## src/rtl/strum_event_encoder_pkg.sv

```systemverilog
// Shared constants for the strum event encoder: source IDs, event byte layout
// and polarity values, plus a helper that packs one event byte.
package strum_pkg;

    typedef enum logic [1:0] {
        SRC_GREEN = 2'd0,
        SRC_BLUE  = 2'd1,
        SRC_FOOT  = 2'd2
    } src_e;

    localparam int NUM_SRC   = 3;
    localparam int EV_W      = 8;
    localparam int SEQ_W     = 5;

    localparam int EV_POL    = 7;
    localparam int EV_SRC_HI = 6;
    localparam int EV_SRC_LO = 5;
    localparam int EV_SEQ_HI = 4;

    localparam logic POL_PRESS   = 1'b1;
    localparam logic POL_RELEASE = 1'b0;

    function automatic logic [EV_W-1:0] make_event(
        input logic             pol,
        input logic [1:0]       src,
        input logic [SEQ_W-1:0] seq
    );
        logic [EV_W-1:0] ev;
        ev                       = '0;
        ev[EV_POL]               = pol;
        ev[EV_SRC_HI:EV_SRC_LO]  = src;
        ev[EV_SEQ_HI:0]          = seq;
        return ev;
    endfunction

endpackage

```

## src/rtl/strum_event_encoder_if.sv

```systemverilog
// Valid/ready event stream between the encoder and the host-link serializer.
interface strum_event_encoder_if;
    logic       ev_valid;
    logic       ev_ready;
    logic [7:0] ev_data;

    modport master (output ev_valid, output ev_data, input ev_ready);
    modport slave  (input ev_valid, input ev_data, output ev_ready);
endinterface

```

## src/rtl/strum_event_encoder_event_fifo.sv

```systemverilog
// Synchronous FIFO with a registered head: a pushed entry reaches the head
// register one cycle after it is written into the ring.
module event_fifo #(
    parameter int WIDTH = 8,
    parameter int DEPTH = 8
) (
    input  logic                       clk,
    input  logic                       rst,
    input  logic                       push,
    input  logic [WIDTH-1:0]           push_data,
    input  logic                       pop,
    output logic                       full,
    output logic                       empty,
    output logic [WIDTH-1:0]           head,
    output logic [$clog2(DEPTH):0]     count
);

    localparam int AW = $clog2(DEPTH);

    logic [WIDTH-1:0] mem [DEPTH];
    logic [AW-1:0]    wr_ptr;
    logic [AW-1:0]    rd_ptr;
    logic [AW:0]      ring_count;
    logic             head_valid;
    logic             do_pop;
    logic             do_push;
    logic             load;

    // empty tracks the head register, so it lags a push into an empty FIFO
    assign empty   = !head_valid;
    assign full    = (count == (AW+1)'(DEPTH));
    assign do_pop  = pop && head_valid;
    assign do_push = push && (!full || do_pop);
    assign load    = (ring_count != '0) && (!head_valid || do_pop);

    // NOTE: storage is deliberately left out of reset; pointers and counts
    // alone define which entries are live, and plain RAM maps better.
    always_ff @(posedge clk) begin
        if (do_push) mem[wr_ptr] <= push_data;
    end

    // NOTE: sequential state uses non-blocking assignments only, so every
    // register here samples pre-edge values regardless of statement order.
    always_ff @(posedge clk) begin
        if (rst) begin
            wr_ptr     <= '0;
            rd_ptr     <= '0;
            ring_count <= '0;
            count      <= '0;
            head_valid <= 1'b0;
            head       <= '0;
        end else begin
            if (do_push) wr_ptr <= wr_ptr + AW'(1);
            if (load) begin
                head       <= mem[rd_ptr];
                head_valid <= 1'b1;
                rd_ptr     <= rd_ptr + AW'(1);
            end else if (do_pop) begin
                head_valid <= 1'b0;
            end
            ring_count <= ring_count + (AW+1)'(do_push) - (AW+1)'(load);
            count      <= count + (AW+1)'(do_push) - (AW+1)'(do_pop);
        end
    end

endmodule

```

## src/rtl/strum_event_encoder.sv

```systemverilog
// Turns debounced strum/foot levels into timestamped press/release bytes with
// per-source press holdoff, one pending slot per source and an output FIFO.
module strum_event_encoder
    import strum_pkg::*;
#(
    parameter int FIFO_DEPTH = 8,
    parameter int HOLDOFF    = 2500000,
    parameter int HO_W       = 22
) (
    input  logic                          clk,
    input  logic                          rst,
    input  logic                          strum_g,
    input  logic                          strum_b,
    input  logic                          drum_foot,
    input  logic                          ovf_clr,
    strum_event_encoder_if.master         ev,
    output logic [$clog2(FIFO_DEPTH):0]   fifo_count,
    output logic                          overflow
);

    localparam logic [HO_W-1:0] HOLDOFF_LD = HO_W'(HOLDOFF);

    logic [NUM_SRC-1:0] level;
    logic [NUM_SRC-1:0] hist;
    logic [HO_W-1:0]    holdoff_ctr [NUM_SRC];
    logic [NUM_SRC-1:0] suppress;
    logic [NUM_SRC-1:0] slot_full;
    logic [NUM_SRC-1:0] slot_pol;
    logic [SEQ_W-1:0]   seq;

    logic [NUM_SRC-1:0] edge_ok, edge_pol, ho_load, sup_set, sup_clr, drop;
    logic [NUM_SRC-1:0] grant;
    logic               push;
    logic [EV_W-1:0]    push_data;
    logic               pop;
    logic               can_push;
    logic               fifo_full;
    logic               fifo_empty;

    always_comb begin
        level            = '0;
        level[SRC_GREEN] = strum_g;
        level[SRC_BLUE]  = strum_b;
        level[SRC_FOOT]  = drum_foot;
    end

    // NOTE: every signal driven here gets a default first, so no branch can
    // leave a value unassigned and infer a latch.
    always_comb begin
        edge_ok  = '0;
        edge_pol = '0;
        ho_load  = '0;
        sup_set  = '0;
        sup_clr  = '0;
        drop     = '0;
        for (int s = 0; s < NUM_SRC; s++) begin
            if (level[s] && !hist[s]) begin
                edge_pol[s] = POL_PRESS;
                if (holdoff_ctr[s] == '0) begin
                    ho_load[s] = 1'b1;
                    edge_ok[s] = 1'b1;
                end else begin
                    sup_set[s] = 1'b1;
                end
            end else if (!level[s] && hist[s]) begin
                edge_pol[s] = POL_RELEASE;
                if (suppress[s]) sup_clr[s] = 1'b1;
                else             edge_ok[s] = 1'b1;
            end
            drop[s] = edge_ok[s] && slot_full[s];
        end
    end

    // Fixed priority: lowest source index wins the single write per cycle
    assign pop      = ev.ev_valid && ev.ev_ready;
    assign can_push = !fifo_full || pop;

    always_comb begin
        grant     = '0;
        push      = 1'b0;
        push_data = '0;
        for (int s = 0; s < NUM_SRC; s++) begin
            if (can_push && slot_full[s] && !push) begin
                grant[s]  = 1'b1;
                push      = 1'b1;
                push_data = make_event(slot_pol[s], 2'(s), seq);
            end
        end
    end

    always_ff @(posedge clk) begin
        if (rst) begin
            hist      <= '0;
            suppress  <= '0;
            slot_full <= '0;
            slot_pol  <= '0;
            seq       <= '0;
            overflow  <= 1'b0;
            for (int s = 0; s < NUM_SRC; s++) holdoff_ctr[s] <= '0;
        end else begin
            hist <= level;
            if (push)         seq      <= seq + SEQ_W'(1);
            if (|drop)        overflow <= 1'b1;
            else if (ovf_clr) overflow <= 1'b0;
            for (int s = 0; s < NUM_SRC; s++) begin
                if (edge_ok[s] && !slot_full[s]) begin
                    slot_full[s] <= 1'b1;
                    slot_pol[s]  <= edge_pol[s];
                end else if (grant[s]) begin
                    slot_full[s] <= 1'b0;
                end
                if (sup_set[s])      suppress[s] <= 1'b1;
                else if (sup_clr[s]) suppress[s] <= 1'b0;
                if (ho_load[s])                holdoff_ctr[s] <= HOLDOFF_LD;
                else if (holdoff_ctr[s] != '0) holdoff_ctr[s] <= holdoff_ctr[s] - HO_W'(1);
            end
        end
    end

    event_fifo #(
        .WIDTH (EV_W),
        .DEPTH (FIFO_DEPTH)
    ) u_fifo (
        .clk       (clk),
        .rst       (rst),
        .push      (push),
        .push_data (push_data),
        .pop       (ev.ev_ready),
        .full      (fifo_full),
        .empty     (fifo_empty),
        .head      (ev.ev_data),
        .count     (fifo_count)
    );

    assign ev.ev_valid = !fifo_empty;

endmodule

```

## src/flat_wrapper.sv

```systemverilog
// flat-port wrapper written by rule: the top's interface ports become plain ports
module strum_event_encoder_flat import strum_pkg::*;
#(
    parameter int FIFO_DEPTH = 8,
    parameter int HOLDOFF    = 2500000,
    parameter int HO_W       = 22
)
  (clk, rst, strum_g, strum_b, drum_foot, ovf_clr, fifo_count, overflow, ev_ev_valid, ev_ev_data, ev_ev_ready);
  strum_event_encoder_if ev_i ();
  input  logic clk;
  input  logic rst;
  input  logic strum_g;
  input  logic strum_b;
  input  logic drum_foot;
  input  logic ovf_clr;
  output logic [$clog2(FIFO_DEPTH):0] fifo_count;
  output logic overflow;
  output wire logic [$bits(ev_i.ev_valid)-1:0] ev_ev_valid;
  output wire logic [$bits(ev_i.ev_data)-1:0] ev_ev_data;
  input wire logic [$bits(ev_i.ev_ready)-1:0] ev_ev_ready;
  assign ev_ev_valid = ev_i.ev_valid;
  assign ev_ev_data = ev_i.ev_data;
  assign ev_i.ev_ready = ev_ev_ready;
  strum_event_encoder #(.FIFO_DEPTH(FIFO_DEPTH), .HOLDOFF(HOLDOFF), .HO_W(HO_W)) u_core (.clk(clk), .rst(rst), .strum_g(strum_g), .strum_b(strum_b), .drum_foot(drum_foot), .ovf_clr(ovf_clr), .ev(ev_i), .fifo_count(fifo_count), .overflow(overflow));
endmodule
```

## config.mk

```make
export PLATFORM = ihp-sg13g2
export DESIGN_NAME = strum_event_encoder_flat
export DESIGN_NICKNAME = d
export VERILOG_FILES = /design/src/rtl/strum_event_encoder_pkg.sv /design/src/rtl/strum_event_encoder_if.sv /design/src/rtl/strum_event_encoder_event_fifo.sv /design/src/rtl/strum_event_encoder.sv /design/src/flat_wrapper.sv
export SDC_FILE = /design/constraint.sdc
export NUM_CORES = 1
export LEC_CHECK = 0
export ABC_AREA = 0
export ABC_CLOCK_PERIOD_IN_PS = 1250
export BUFFER_PORTS_ARGS = -buffer_cell sg13g2_buf_4
export CORE_MARGIN = 35
export CORE_UTILIZATION = 55
export CTS_CLUSTER_SIZE = 4
export DETAILED_ROUTE_END_ITERATION = 10
export PLACE_DENSITY_LB_ADDON = 0.2
export SLEW_MARGIN = 20
export SYNTH_ARGS = -nofsm -noshare
export SYNTH_HDL_FRONTEND = slang
export SYNTH_SLANG_ARGS = --single-unit
```

## constraint.sdc

```tcl
create_clock -name clk -period 1.25 [get_ports clk]
set_input_delay 0.125 -clock clk [delete_from_list [all_inputs] [get_ports clk]]
set_output_delay 0.125 -clock clk [all_outputs]
set_load 0.02 [all_outputs]
```

==> After elaboration in Yosys (flattened, before gate mapping) <==
Memory sizes are Yosys's and may differ from the RTL's. A register that Yosys moved wholly into a read port is not among the register bits.
Index checks and enable logic that the tools add are counted.
{ "totals": {"regBits": 33, "ram_bits": 130, "inputBits": 7, "out_inout_bits": 14, "elab_cells": 175, "mem_count": 2} }
{ "op_classes": {"add_sub_neg": 10, "eq_ne": 1, "mux": 88, "n_bitwise": 6, "reduce_logical": 51} }
{ "memory_table": {"columns": ["memory", "depth", "width", "rd", "rd_clocked_by_memory_dff", "write_ports", "line", "rtl"], "rows": [
  ["u_core.holdoff_ctr", 3, 22, 3, 0, 3, "strum_event_encoder.sv:25", "logic [HO_W-1:0] holdoff_ctr [NUM_SRC];"],
  ["u_core.u_fifo.mem", 8, 8, 1, 1, 1, "strum_event_encoder_event_fifo.sv:20", "logic [WIDTH-1:0] mem [DEPTH];"]
]} }
{ "ops": {"columns": ["cell", "n"], "rows": [
  ["two-way mux 22 bit", 6],
  ["two-way mux 1 bit", 79],
  ["logical NOT 22 bit", 3],
  ["nonzero test 22 bit", 3],
  ["subtractor 22 x 1 -> 22 bit (second input constant)", 3],
  ["two-way mux 8 bit", 3],
  ["logical AND 1 bit", 20],
  ["nonzero test 2 bit", 8],
  ["logical NOT 1 bit", 13],
  ["adder 4 x 1 -> 4 bit", 2],
  ["subtractor 4 x 1 -> 4 bit", 2],
  ["adder 3 x 1 -> 3 bit (second input constant)", 2],
  ["OR 1 bit", 6],
  ["adder 5 x 1 -> 5 bit (second input constant)", 1],
  ["== test 4 bit (second input constant)", 1],
  ["nonzero test 4 bit", 1],
  ["OR reduction 3 bit", 1],
  ["logical OR 1 bit", 2]
]} }

==> Longest topological paths before layout <==
Gate-level depths: netlist of run 1.
{ "logic_depth": {"word_depth": 14, "mapped_depth": 8, "depth_no_buf": 5} }

==> Modules after synthesis <==
From an unflattened synthesis of run 1, not the netlist that was laid out.
{ "hier_totals": {"cells_unflattened": 750, "area_unflattened_um2": 15030.5} }
{ "by_module_without_submodules": {"columns": ["mod", "instances", "cells_each", "area_each_um2", "seq_area_each_um2"], "rows": [
  ["strum_event_encoder", 1, 445, 7700.3, 4115.1],
  ["event_fifo", 1, 305, 7330.1, 4262.0]
]} }

==> Worst setup path before layout of run 1 <==
Ideal clock, no wire load.
{ "synth_path": {"path_type": "register to register", "from": "memory u_core.holdoff_ctr[1][0]", "to": "memory u_core.holdoff_ctr[1][21]", "setup_ns": 0.138, "arrival_ns": 1.167, "required_time_ns": 1.112, "path_slack_ns": -0.055, "stages_incl_launch_ff": 9, "path_buffers": 3, "synth_period_minus_slack_ns": 1.305, "path_cell_list": "dfrbpq_1 -> or4_1 -> buf_2 -> or2_1 -> buf_1 -> or2_1 -> buf_1 -> or4_1 -> a221oi_1"} }
{ "synth_rtl": {"columns": ["element", "line"], "rows": [
  ["start, declared", "strum_event_encoder.sv:25"]
]} }

==> key figures, run 1 <==
Worst setup path
  • Launching element type of the critical path: flip-flop
  • Cell count of the worst reg-to-reg path: 7
  • Crit Path Max Fanout: 4
  • WP data required: between 1000 and 1500 ps
  • Data arrival time of the worst path: between 1500 and 2000 ps
  • Category of the worst setup path capture point: flip-flop
  • Crit Path Class: flip-flop to flip-flop

Yosys
  • Sequential share of the synthesized area: 0.554
  • Count of mapped cells out of synthesis: about 760
  • Yosys reg bits: approximately 170
  • Fraction of post-synthesis cell area in the top cell type by area: 0.554
  • Synthesized cell area: around 15000 sq um
  • Synth Area per Inst: 19.9 sq um
  • Unique cell type count in the Yosys netlist: 34
  • Post-synth top cells: 171 x sg13g2_dfrbpq_1, 81 x sg13g2_nor2_1, 74 x sg13g2_mux2_1, 40 x sg13g2_o21ai_1, 39 x sg13g2_a21oi_1
  • Most used standard cell by instance count after synthesis: sg13g2_dfrbpq_1
  • Top cells by area, synth: sg13g2_dfrbpq_1 55%, sg13g2_mux2_1 8.9%, sg13g2_mux4_1 4.0%
  • Synth Warn #: 1
  • Cell taking the most area after synthesis: sg13g2_dfrbpq_1
  • Synth Flop Type: sg13g2_dfrbpq_1

Timing
  • Minimum setup slack in the final design: -42.2 ps
  • Max Fclk: around 770 MHz
  • Worst rel slew slack: 0.895
  • RSZ-0062 raised after global routing: yes
  • Number of pins with negative max-slew slack in the final report: 0
  • Worst clock skew on the final layout: approximately 9 ps
  • Pin slew with the least headroom to its limit: between 200 and 300 ps
  • Number of setup violations in the final report: 11
  • Worst slack on hold paths: approximately 46 ps
  • Max-fanout violation count: 1
  • Final critical path time including I/O delays and setup: between 1000 and 1500 ps
  • Share of the clock period used by the worst path after layout: 1.03
  • Final Hold Fails: 0

Run status
  • Outcome: complete, but fails checks
  • Violated checks: max-fanout violations, negative setup slack

Power and ir drop
  • Peak supply drop: roughly 21 mV
  • Post-layout power: approximately 20 mW
  • Leakage: around 610 nW
  • Total power divided by cell area: 1030 nW/um^2

Global routing
  • Maximum number of pins on one net before global-route repair: 17
  • Gr ovfl total: 0
  • Via count of the first global-routing pass: around 6400
  • Total GRT Usage: 0.0615
  • Antenna violations before repair: 0
  • Wire length of the first global-routing pass: roughly 40000 um

Finish
  • Ant diodes: 0
  • Layout Nets: between 1000 and 1500
  • Number of inserted filler cells in the final layout: 1133
  • Sequential cell area: approximately 8400 sq um
  • Utilization after layout: 0.720
  • Area of the multi-input gates: between 6000 and 7000 sq um
  • Synthesis-to-layout area growth: 28.1%
  • Proportion of layout cells with a drive suffix above 1: 0.163

Detailed routing
  • Number of nets with antenna violations after routing: 0
  • Number of DRC markers in iteration 0: around 240
  • Metal4 wire length: between 500 and 600 um
  • Via Count: between 6000 and 7000
  • Routed length on Metal2: about 16000 um
  • Routed length per instance: approximately 24 um
  • Number of detailed-route iterations in the first pass: 5
  • Metal3 wirelength from detailed routing: 10200 um
  • DRC violations left: 0
  • Vias per cell: approximately 5.7
  • Wire length reported by the detailed router: 26200 um

Floorplan
  • Core ar.: around 27000 sq um
  • Initial standard-cell utilization of the core: 0.562
  • Boundary Pins: 21
  • Die outline area: about 56000 sq um
  • Chip height: approximately 240 um
  • Chip width: 236 um
  • Tap cells: 0
  • Std cell rows: 43

CTS
  • Clock insertion delay at the later pin of the skew report: about 370 ps
  • Max Buffers Root-to-Sink: 3
  • Library cell used as clock root buffer: sg13g2_buf_8
  • TritonCTS clock tree: built
  • Sinks on Clock Net: about 170
  • Total CTS buffers: between 40 and 50
  • Reg clk slew, reported paths: 30 ps
  • H-tree lvl count: 5

Placed design
  • DP Wirelength: approximately 19000 um
  • Placer congestion estimate: roughly 0.47
  • # port buffers: 20
  • Worst Setup Slack post-DPL: -34.3 ps

Min path
  • Cell depth of the worst hold path: 3
  • Worst hold path type: input port to flip-flop

Flow run
  • Max cap viols: 0
## where the power goes
part | switching, mW | internal, mW | total [mW]
clock network | 1.79 | 3.83 | 5.62
logic | 2.54 | 2.51 | 5.05
registers | 0.483 | 8.85 | 9.33
## metrics by stage
step | TNS (ps) | std cells | cell area, sq um
detailed placement | -110 | 1005 | 17200
CTS | 0 | 1071 | 18900
global route | -2340 | 1095 | 19400
floorplan | 0 | 929 | 16400
global placement | 0 | 1005 | 17200
finish | -172 | 1095 | 19400
## layout make-up
cell class	instances	area share
Sequential cell	171	0.433
Clock buffer	50	0.0780
Multi-Input combinational cell	510	0.332
Tie cell	171	0.0640
Timing Repair Buffer	164	0.0851
Inverter	18	0.00506
Clock inverter	11	0.00309
## placed cells by master, fill, tap and decap left out, drive strengths merged, types with 3 or more instances in the layout
cell,n
nor4,29
inv,29
nor2b,20
mux2,74
or2,10
nand4,8
and2,11
or4,10
dlygate4sd3,3
mux4,16
o21ai,40
a221oi,5
a21o,4
nand2,28
and3,3
xor2,16
nand2b,16
or3,13
nand3b,5
xnor2,23
nand3,15
nor3,38
nor2,82
a22oi,4
dfrbpq,171
a21oi,39
tiehi,171
buf,211
## what timing repair did
item                                    4_1_cts  5_1_grt
hold buffers                                  3        0
setup buffers                                 2       24
endpoints found under the setup margin       23      104
pin swaps                                     4       37
hold endpoints to repair                      4        0
gates resized for setup                       5       62
## critical path, stage by stage, from the launching register on
cell             delay (ps)
sg13g2_dfrbpq_2         200
sg13g2_nor4_2           210
sg13g2_buf_1            120
sg13g2_nand3b_1         100
sg13g2_buf_4            110
sg13g2_nor4_2           160
sg13g2_mux2_1           200
sg13g2_nor3_2            60
## flip-flops by register name (all words and copies together) (netlist names), 4 cells and up
register / count
u_core.seq: 5
u_core.holdoff_ctr: 66
u_core.u_fifo.ring_count: 4
u_core.u_fifo.count: 4
u_core.u_fifo.mem: 64
u_core.u_fifo.head: 8
## per-layer routing
metal / GRT usage / vias up / part of all wire
Metal5: 0 / - / 0
Metal3: 0.0893 / 114 / 0.39
Metal1: - / 3309 / -
Metal2: 0.165 / 2871 / 0.59
Metal4: 0 / 0 / 0.020
## final timing paths
check,from,to,slack [ps]
min,rst,u_core.slot_pol[0],50
max,u_core.holdoff_ctr[0][11],u_core.holdoff_ctr[0][21],-40
max reg2reg,u_core.holdoff_ctr[0][11],u_core.holdoff_ctr[0][21],-40
min reg2reg,u_core.u_fifo.mem[2][2],u_core.u_fifo.mem[2][2],290
## cell families after synthesis
kind of cell	after synthesis	synth area share
simple gates	289	0.180
flops	171	0.554
compound gates	92	0.0584
mux	90	0.129
buf+inv	77	0.0408
xor+xnor	39	0.0374
other cells	1	0.000480
Power figures use the tool's default switching activity.
==> run 2: changes to the inputs <==
--- a/config.mk
+++ b/config.mk
@@ -9,7 +9,8 @@
 export ABC_CLOCK_PERIOD_IN_PS = 1250
 export BUFFER_PORTS_ARGS = -buffer_cell sg13g2_buf_4
 export CORE_MARGIN = 35
-export CORE_UTILIZATION = 55
+export CORE_UTILIZATION = 56
+export CTS_BUF_LIST = sg13g2_buf_4 sg13g2_buf_8
 export CTS_CLUSTER_SIZE = 4
 export DETAILED_ROUTE_END_ITERATION = 10
 export PLACE_DENSITY_LB_ADDON = 0.2
==> key figures, run 2 (same netlist as run 1, synthesis figures left out) <==
Run status
  • Outcome: complete, but fails checks
  • Violated checks: max-fanout violations, negative setup slack

Worst setup path
  • Category of the worst setup path capture point: flip-flop
  • Launching element type of the critical path: flip-flop
  • Reg-to-reg setup timing slack: -6 ps (+40 ps)
  • Critical R2R Capture: u_core.holdoff_ctr[1][18]
  • Slowest CP cell: sg13g2_or4_1
  • Largest incremental delay on the critical path: 210 ps (about the same)
  • CP Cell Sequence: or4_1 -> or2_2 -> buf_2 -> nor4_2 -> buf_2 -> buf_1 -> o21ai_1 -> a21oi_1
  • Crit Path Class: flip-flop to flip-flop
  • Crit Path Max Fanout: 6 (+2)
  • Cell type with the highest occurrence count on the critical path: sg13g2_buf_2
  • Data arrival time of the worst path: 1440 ps (-90 ps)
  • Startpoint of the worst-slack reg-to-reg timing path: u_core.holdoff_ctr[1][3]
  • WP data required: 1430 ps (-60 ps)
  • Cell count of the worst reg-to-reg path: 8 (+1)
  • End of the critical path: u_core.holdoff_ctr[1][18]
  • Start point of the critical path: u_core.holdoff_ctr[1][3]

Finish
  • Largest register FFs: 66 (unchanged)
  • Synthesis-to-layout area growth: 25.7%
  • Most frequent standard cell in the layout excluding fill and tap cells: sg13g2_tiehi
  • Highest-count cells in the layout ignoring fill and taps: 171 x sg13g2_tiehi, 162 x sg13g2_dfrbpq_1, 96 x sg13g2_buf_1
  • Register containing the most flip-flops in the final layout: u_core.holdoff_ctr
  • Ant diodes: 0 (unchanged)
  • Layout Nets: 1094 (+0.18%)
  • Utilization after layout: 0.729 (+0.00954)
  • Registers with the most flip-flops: u_core.holdoff_ctr x66, u_core.u_fifo.mem x64, u_core.u_fifo.head x8
  • Proportion of layout cells with a drive suffix above 1: 0.157 (-0.00577)

Timing
  • Minimum setup slack in the final design: -5.81 ps (+36.4 ps)
  • Max-fanout violation count: 1 (unchanged)
  • Final Hold Fails: 0 (unchanged)
  • Share of the clock period used by the worst path after layout: 1.00 (-0.0291)
  • Pin slew with the least headroom to its limit: 264 ps (+0.350 ps)
  • Number of pins with negative max-slew slack in the final report: 0 (unchanged)
  • Worst slack on hold paths: 96.8 ps (+50.4 ps)
  • Final critical path time including I/O delays and setup: 1260 ps (-36.4 ps)
  • Sum of negative setup slack: -5.81 ps (+166 ps)
  • Worst rel slew slack: 0.895 (about the same)
  • RSZ-0062 raised after global routing: yes
  • Number of setup violations in the final report: 1 (-10)
  • Worst clock skew on the final layout: 14.3 ps (+5.25 ps)
  • Max Fclk: 796 MHz (+2.9%)

CTS
  • Sinks on Clock Net: 171 (unchanged)
  • Library cell used as clock root buffer: sg13g2_buf_8
  • H-tree lvl count: 5 (unchanged)
  • TritonCTS clock tree: built
  • Clock insertion delay at the later pin of the skew report: 310 ps (-60 ps)
  • Max Buffers Root-to-Sink: 3 (unchanged)
  • Reg clk slew, reported paths: 30 ps (about the same)
  • Total CTS buffers: 49 (unchanged)

Detailed routing
  • Number of DRC markers in iteration 0: 294 (+20%)
  • Number of detailed-route iterations in the first pass: 5 (unchanged)
  • Number of nets with antenna violations after routing: 0 (unchanged)
  • Vias per cell: 5.76 (+0.29%)
  • DRC violations left: 0 (unchanged)
  • Via Count: 6324 (+0.48%)
  • Routed length per instance: 23.9 um (about the same)
  • Wire length reported by the detailed router: 26300 um (+0.22%)

Power and ir drop
  • Leakage: 576 nW (-5.7%)
  • Total power divided by cell area: 994 nW/um^2 (-3.6%)
  • Post-layout power: 18.9 mW (-5.5%)
  • Peak supply drop: 24.4 mV (+16%)

Global routing
  • Wire length of the first global-routing pass: 40700 um (-0.56%)
  • Antenna violations before repair: 0 (unchanged)
  • Via count of the first global-routing pass: 6475 (+1.3%)
  • Gr ovfl total: 0 (unchanged)
  • Maximum number of pins on one net before global-route repair: 17 (unchanged)
  • Total GRT Usage: 0.0613 (-0.000176)

Floorplan
  • Die outline area: 54900 sq um (-1.3%)
  • Core ar.: 26100 sq um (-3.2%)
  • Initial standard-cell utilization of the core: 0.580 (+0.0184)
  • Std cell rows: 42 (-2.3%)
  • Chip width: 234 um (-0.63%)
  • Tap cells: 0 (unchanged)
  • Chip height: 234 um (-0.63%)
  • Boundary Pins: 21 (unchanged)

Min path
  • Worst hold path type: input port to flip-flop

Placed design
  • Placer congestion estimate: 0.465 (-1.5%)
  • DP Wirelength: 18700 um (-0.25%)
  • # port buffers: 20 (unchanged)

Flow run
  • Max cap viols: 0 (unchanged)
[run 2: changes by cell type in the layout (fill, tap and decap cells not counted), sizes merged]
| cell | delta |
|---|---|
| dlygate4sd3 | +1 |
| inv | +1 |
[run 2: where the power goes]
group / switching (mW) / internal (mW)
clock network: 1.63 / 2.90
registers: 0.484 / 8.85
logic: 2.55 / 2.50
total: 4.66 / 14.2
[run 2: timing repair]
| item | in CTS | in global routing |
|---|---|---|
| endpoints found under the setup margin | 29 | 100 |
| resized for setup | 12 | 49 |
| pin swaps | 4 | 28 |
| setup buffers | 5 | 30 |
| hold endpoints to repair | 3 | 0 |
| hold buffers | 4 | 0 |
[run 2: through the flow]
stage / area, sq um / worst slack (ps) / instances
after floorplan: 16400 / 4.84 / 929
after global placement: 17100 / 12.4 / 998
after detailed placement: 17100 / -65.4 / 998
after CTS: 18500 / 1.55 / 1068
after global routing: 19000 / -103 / 1097
final: 19000 / -5.81 / 1097
[run 2: worst min-delay path by stage]
stage / startpoint / to / slack (ps) / depth (start not counted)
finish: rst / u_core.holdoff_ctr[0][12] / 100 / 4
global route: rst / u_core.holdoff_ctr[0][12] / 100 / 4
CTS: rst / u_core.holdoff_ctr[0][12] / 80 / 4
detailed placement: strum_b / u_core.hist[1] / 290 / 2
global placement: u_core.u_fifo.mem[2][2] / u_core.u_fifo.mem[2][2] / 270 / 2
floorplan: strum_g / u_core.hist[0] / 220 / 1
[run 2: critical path: cells and delay by family (launching register included)]
family	cells	cell delay [ps]
AOI/OAI and AO/OA	2	150
buffers and inverters	3	300
DFF	1	170
and+or+nand+nor	3	500
[run 2: metal layers]
metal	wire [um]	vias up	GRT usage
Metal1	-	3319	-
Metal2	15400	2861	0.164
Metal3	10100	144	0.0889
Metal4	725	0	0.000468
Metal5	0	-	0
[run 2: area by class of cell]
cell class	count	area, sq um
Multi-Input combinational cell	510	6380
Timing Repair Buffer	166	1680
Tie cell	171	1240
Sequential cell	171	8390
Fill cell	1074	7050
Inverter	18	99.8
Clock inverter	12	65.3
Clock buffer	49	1160
==> run 3: changes to the inputs <==
--- a/config.mk
+++ b/config.mk
@@ -13,7 +13,9 @@
 export CTS_BUF_LIST = sg13g2_buf_4 sg13g2_buf_8
 export CTS_CLUSTER_SIZE = 4
 export DETAILED_ROUTE_END_ITERATION = 10
-export PLACE_DENSITY_LB_ADDON = 0.2
+export PLACE_DENSITY = 0.79
+export REMOVE_ABC_BUFFERS = 1
+export SKIP_CTS_REPAIR_TIMING = 1
 export SLEW_MARGIN = 20
 export SYNTH_ARGS = -nofsm -noshare
 export SYNTH_HDL_FRONTEND = slang
==> key figures, run 3 (same netlist as run 1, synthesis figures left out) <==
Flow run
  • Max cap viols: 0 (unchanged)

Timing
  • Max Fclk: 826 MHz (+3.7%)
  • Max-fanout violation count: 1 (unchanged)
  • Number of pins with negative max-slew slack in the final report: 0 (unchanged)
  • Final critical path time including I/O delays and setup: 1210 ps (-45.2 ps)
  • Number of setup violations in the final report: 0 (-1)
  • Worst rel slew slack: 0.885 (-0.0103)
  • Final Hold Fails: 0 (unchanged)
  • Pin slew with the least headroom to its limit: 289 ps (+25.9 ps)
  • RSZ-0062 raised after global routing: yes
  • Share of the clock period used by the worst path after layout: 0.968 (-0.0362)
  • Worst clock skew on the final layout: 5.99 ps (-8.27 ps)
  • Worst slack on hold paths: 140 ps (+43.1 ps)

Placed design
  • DP Wirelength: 17700 um (-5.4%)
  • Placer congestion estimate: 0.470 (+1.2%)
  • Placed cell count: 1001 (+0.30%)
  • # port buffers: 20 (unchanged)

Power and ir drop
  • Switching component of the power: 4.50 mW (-3.3%)
  • Part of the total power dissipated in the clock network: 0.243 (+0.004)
  • Share of power burned in combinational logic: 0.256 (-0.011)
  • Leakage: 576 nW (about the same)
  • Total internal power: 14.1 mW (-1.0%)
  • Switching part of the total power: 0.242 (-0.00430)
  • Total power divided by cell area: 989 nW/um^2 (-0.59%)
  • Peak supply drop: 18.0 mV (-26%)
  • Seq pwr share: 0.501 (+0.007)

Floorplan
  • Chip height: 234 um (unchanged)
  • Core ar.: 26100 sq um (unchanged)
  • Die outline area: 54900 sq um (unchanged)
  • Initial standard-cell utilization of the core: 0.580 (unchanged)
  • Tap cells: 0 (unchanged)
  • Std cell rows: 42 (unchanged)
  • Boundary Pins: 21 (unchanged)
  • Chip width: 234 um (unchanged)

Finish
  • Synthesis-to-layout area growth: 24.5%
  • Register containing the most flip-flops in the final layout: u_core.holdoff_ctr
  • Most frequent standard cell in the layout excluding fill and tap cells: sg13g2_tiehi
  • Largest register FFs: 66 (unchanged)
  • Count of placed standard cells in the final layout, fillers left out: 1086 (-1.0%)
  • Layout Nets: 1084 (-0.91%)
  • Highest-count cells in the layout ignoring fill and taps: 171 x sg13g2_tiehi, 164 x sg13g2_dfrbpq_1, 95 x sg13g2_buf_1
  • Registers with the most flip-flops: u_core.holdoff_ctr x66, u_core.u_fifo.mem x64, u_core.u_fifo.head x8
  • Ant diodes: 0 (unchanged)
  • Proportion of layout cells with a drive suffix above 1: 0.144 (-0.0131)

CTS
  • TritonCTS clock tree: built
  • Reg clk slew, reported paths: 30 ps (about the same)
  • Sinks on Clock Net: 171 (unchanged)
  • Total CTS buffers: 49 (unchanged)
  • Library cell used as clock root buffer: sg13g2_buf_8
  • Max Buffers Root-to-Sink: 3 (unchanged)
  • Clock insertion delay at the later pin of the skew report: 310 ps (about the same)
  • H-tree lvl count: 5 (unchanged)

Global routing
  • Total GRT Usage: 0.0584 (-0.00290)
  • Antenna violations before repair: 0 (unchanged)
  • Maximum number of pins on one net before global-route repair: 17 (unchanged)
  • Wire length of the first global-routing pass: 38100 um (-6.4%)
  • Via count of the first global-routing pass: 6194 (-4.3%)
  • Gr ovfl total: 0 (unchanged)

Detailed routing
  • Vias per cell: 5.59 (-3.0%)
  • Routed length per instance: 22.7 um (-4.9%)
  • Number of DRC markers in iteration 0: 275 (-6.5%)
  • DRC violations left: 0 (unchanged)
  • Number of nets with antenna violations after routing: 0 (unchanged)
  • Number of detailed-route iterations in the first pass: 4 (-1)
  • Wire length reported by the detailed router: 24700 um (-5.9%)
  • Via Count: 6071 (-4.0%)

Worst setup path
  • Category of the worst setup path capture point: flip-flop
  • Crit Path Max Fanout: 7 (+1)
  • Crit Path Class: flip-flop to flip-flop
  • WP data required: 1430 ps (about the same)
  • Data arrival time of the worst path: 1390 ps (-50 ps)
  • Launching element type of the critical path: flip-flop

Run status
  • Outcome: complete, but fails checks
  • Violated checks: max-fanout violations

Min path
  • Worst hold path type: input port to flip-flop
-- run 3: layout make-up --
type                    count  area, sq um
clock buffers              49         1160
clock inverters            11         59.9
fillers                  1112         7240
inverters                  18         98.0
multi-input cells         510         6330
flip-flops and latches    171         8390
tie cells                 171         1240
repair buffers            156         1550
-- run 3: routing by layer --
layer	GRT usage	vias up	wire, um
Metal1	-	3294	-
Metal2	0.143	2691	13700
Metal3	0.0950	82	10800
Metal4	0	4	285
Metal5	0	-	10
-- run 3: power by group through the flow --
stage | registers (mW) | logic [mW] | clock network (mW)
5_1_grt | 9.40 | 5.23 | 4.82
3_3_place_gp | 9.31 | 4.24 | 0
3_5_place_dp | 9.34 | 4.34 | 0
6_report | 9.32 | 4.76 | 4.53
4_1_cts | 9.28 | 4.37 | 4.57
2_1_floorplan | 9.48 | 2.68 | 0
-- run 3: critical path, cell delays in order, from the launching register on --
cell,delay [ps]
sg13g2_dfrbpq_2,180
sg13g2_nor4_2,180
sg13g2_nand4_1,150
sg13g2_buf_2,130
sg13g2_nor3_2,170
sg13g2_or2_2,210
sg13g2_a21oi_2,50
-- run 3: final timing paths --
| path | start | slack (ps) | cells after the start | endpoint |
|---|---|---|---|---|
| worst max-delay path | u_core.holdoff_ctr[0][9] | 40 | 6 | u_core.holdoff_ctr[0][7] |
| worst min-delay path | ev_ev_ready | 140 | 5 | u_core.u_fifo.head_valid |
| worst max register to register | u_core.holdoff_ctr[0][9] | 40 | 6 | u_core.holdoff_ctr[0][7] |
| worst min register to register | u_core.u_fifo.mem[2][0] | 290 | 2 | u_core.u_fifo.mem[2][0] |
-- run 3: stage by stage --
step | TNS (ps) | utilization | power [mW] | setup slack [ps] | area (sq um)
2_1_floorplan | -20470 | - | 12.2 | -434 | 15800
3_3_place_gp | -38.6 | 0.656 | 13.6 | -13.9 | 17100
3_5_place_dp | -897 | 0.656 | 13.7 | -51.1 | 17100
4_1_cts | -1540 | 0.703 | 18.2 | -56.3 | 18300
5_1_grt | -777 | 0.722 | 19.5 | -39.7 | 18800
6_report | 0 | 0.722 | 18.6 | 39.4 | 18800
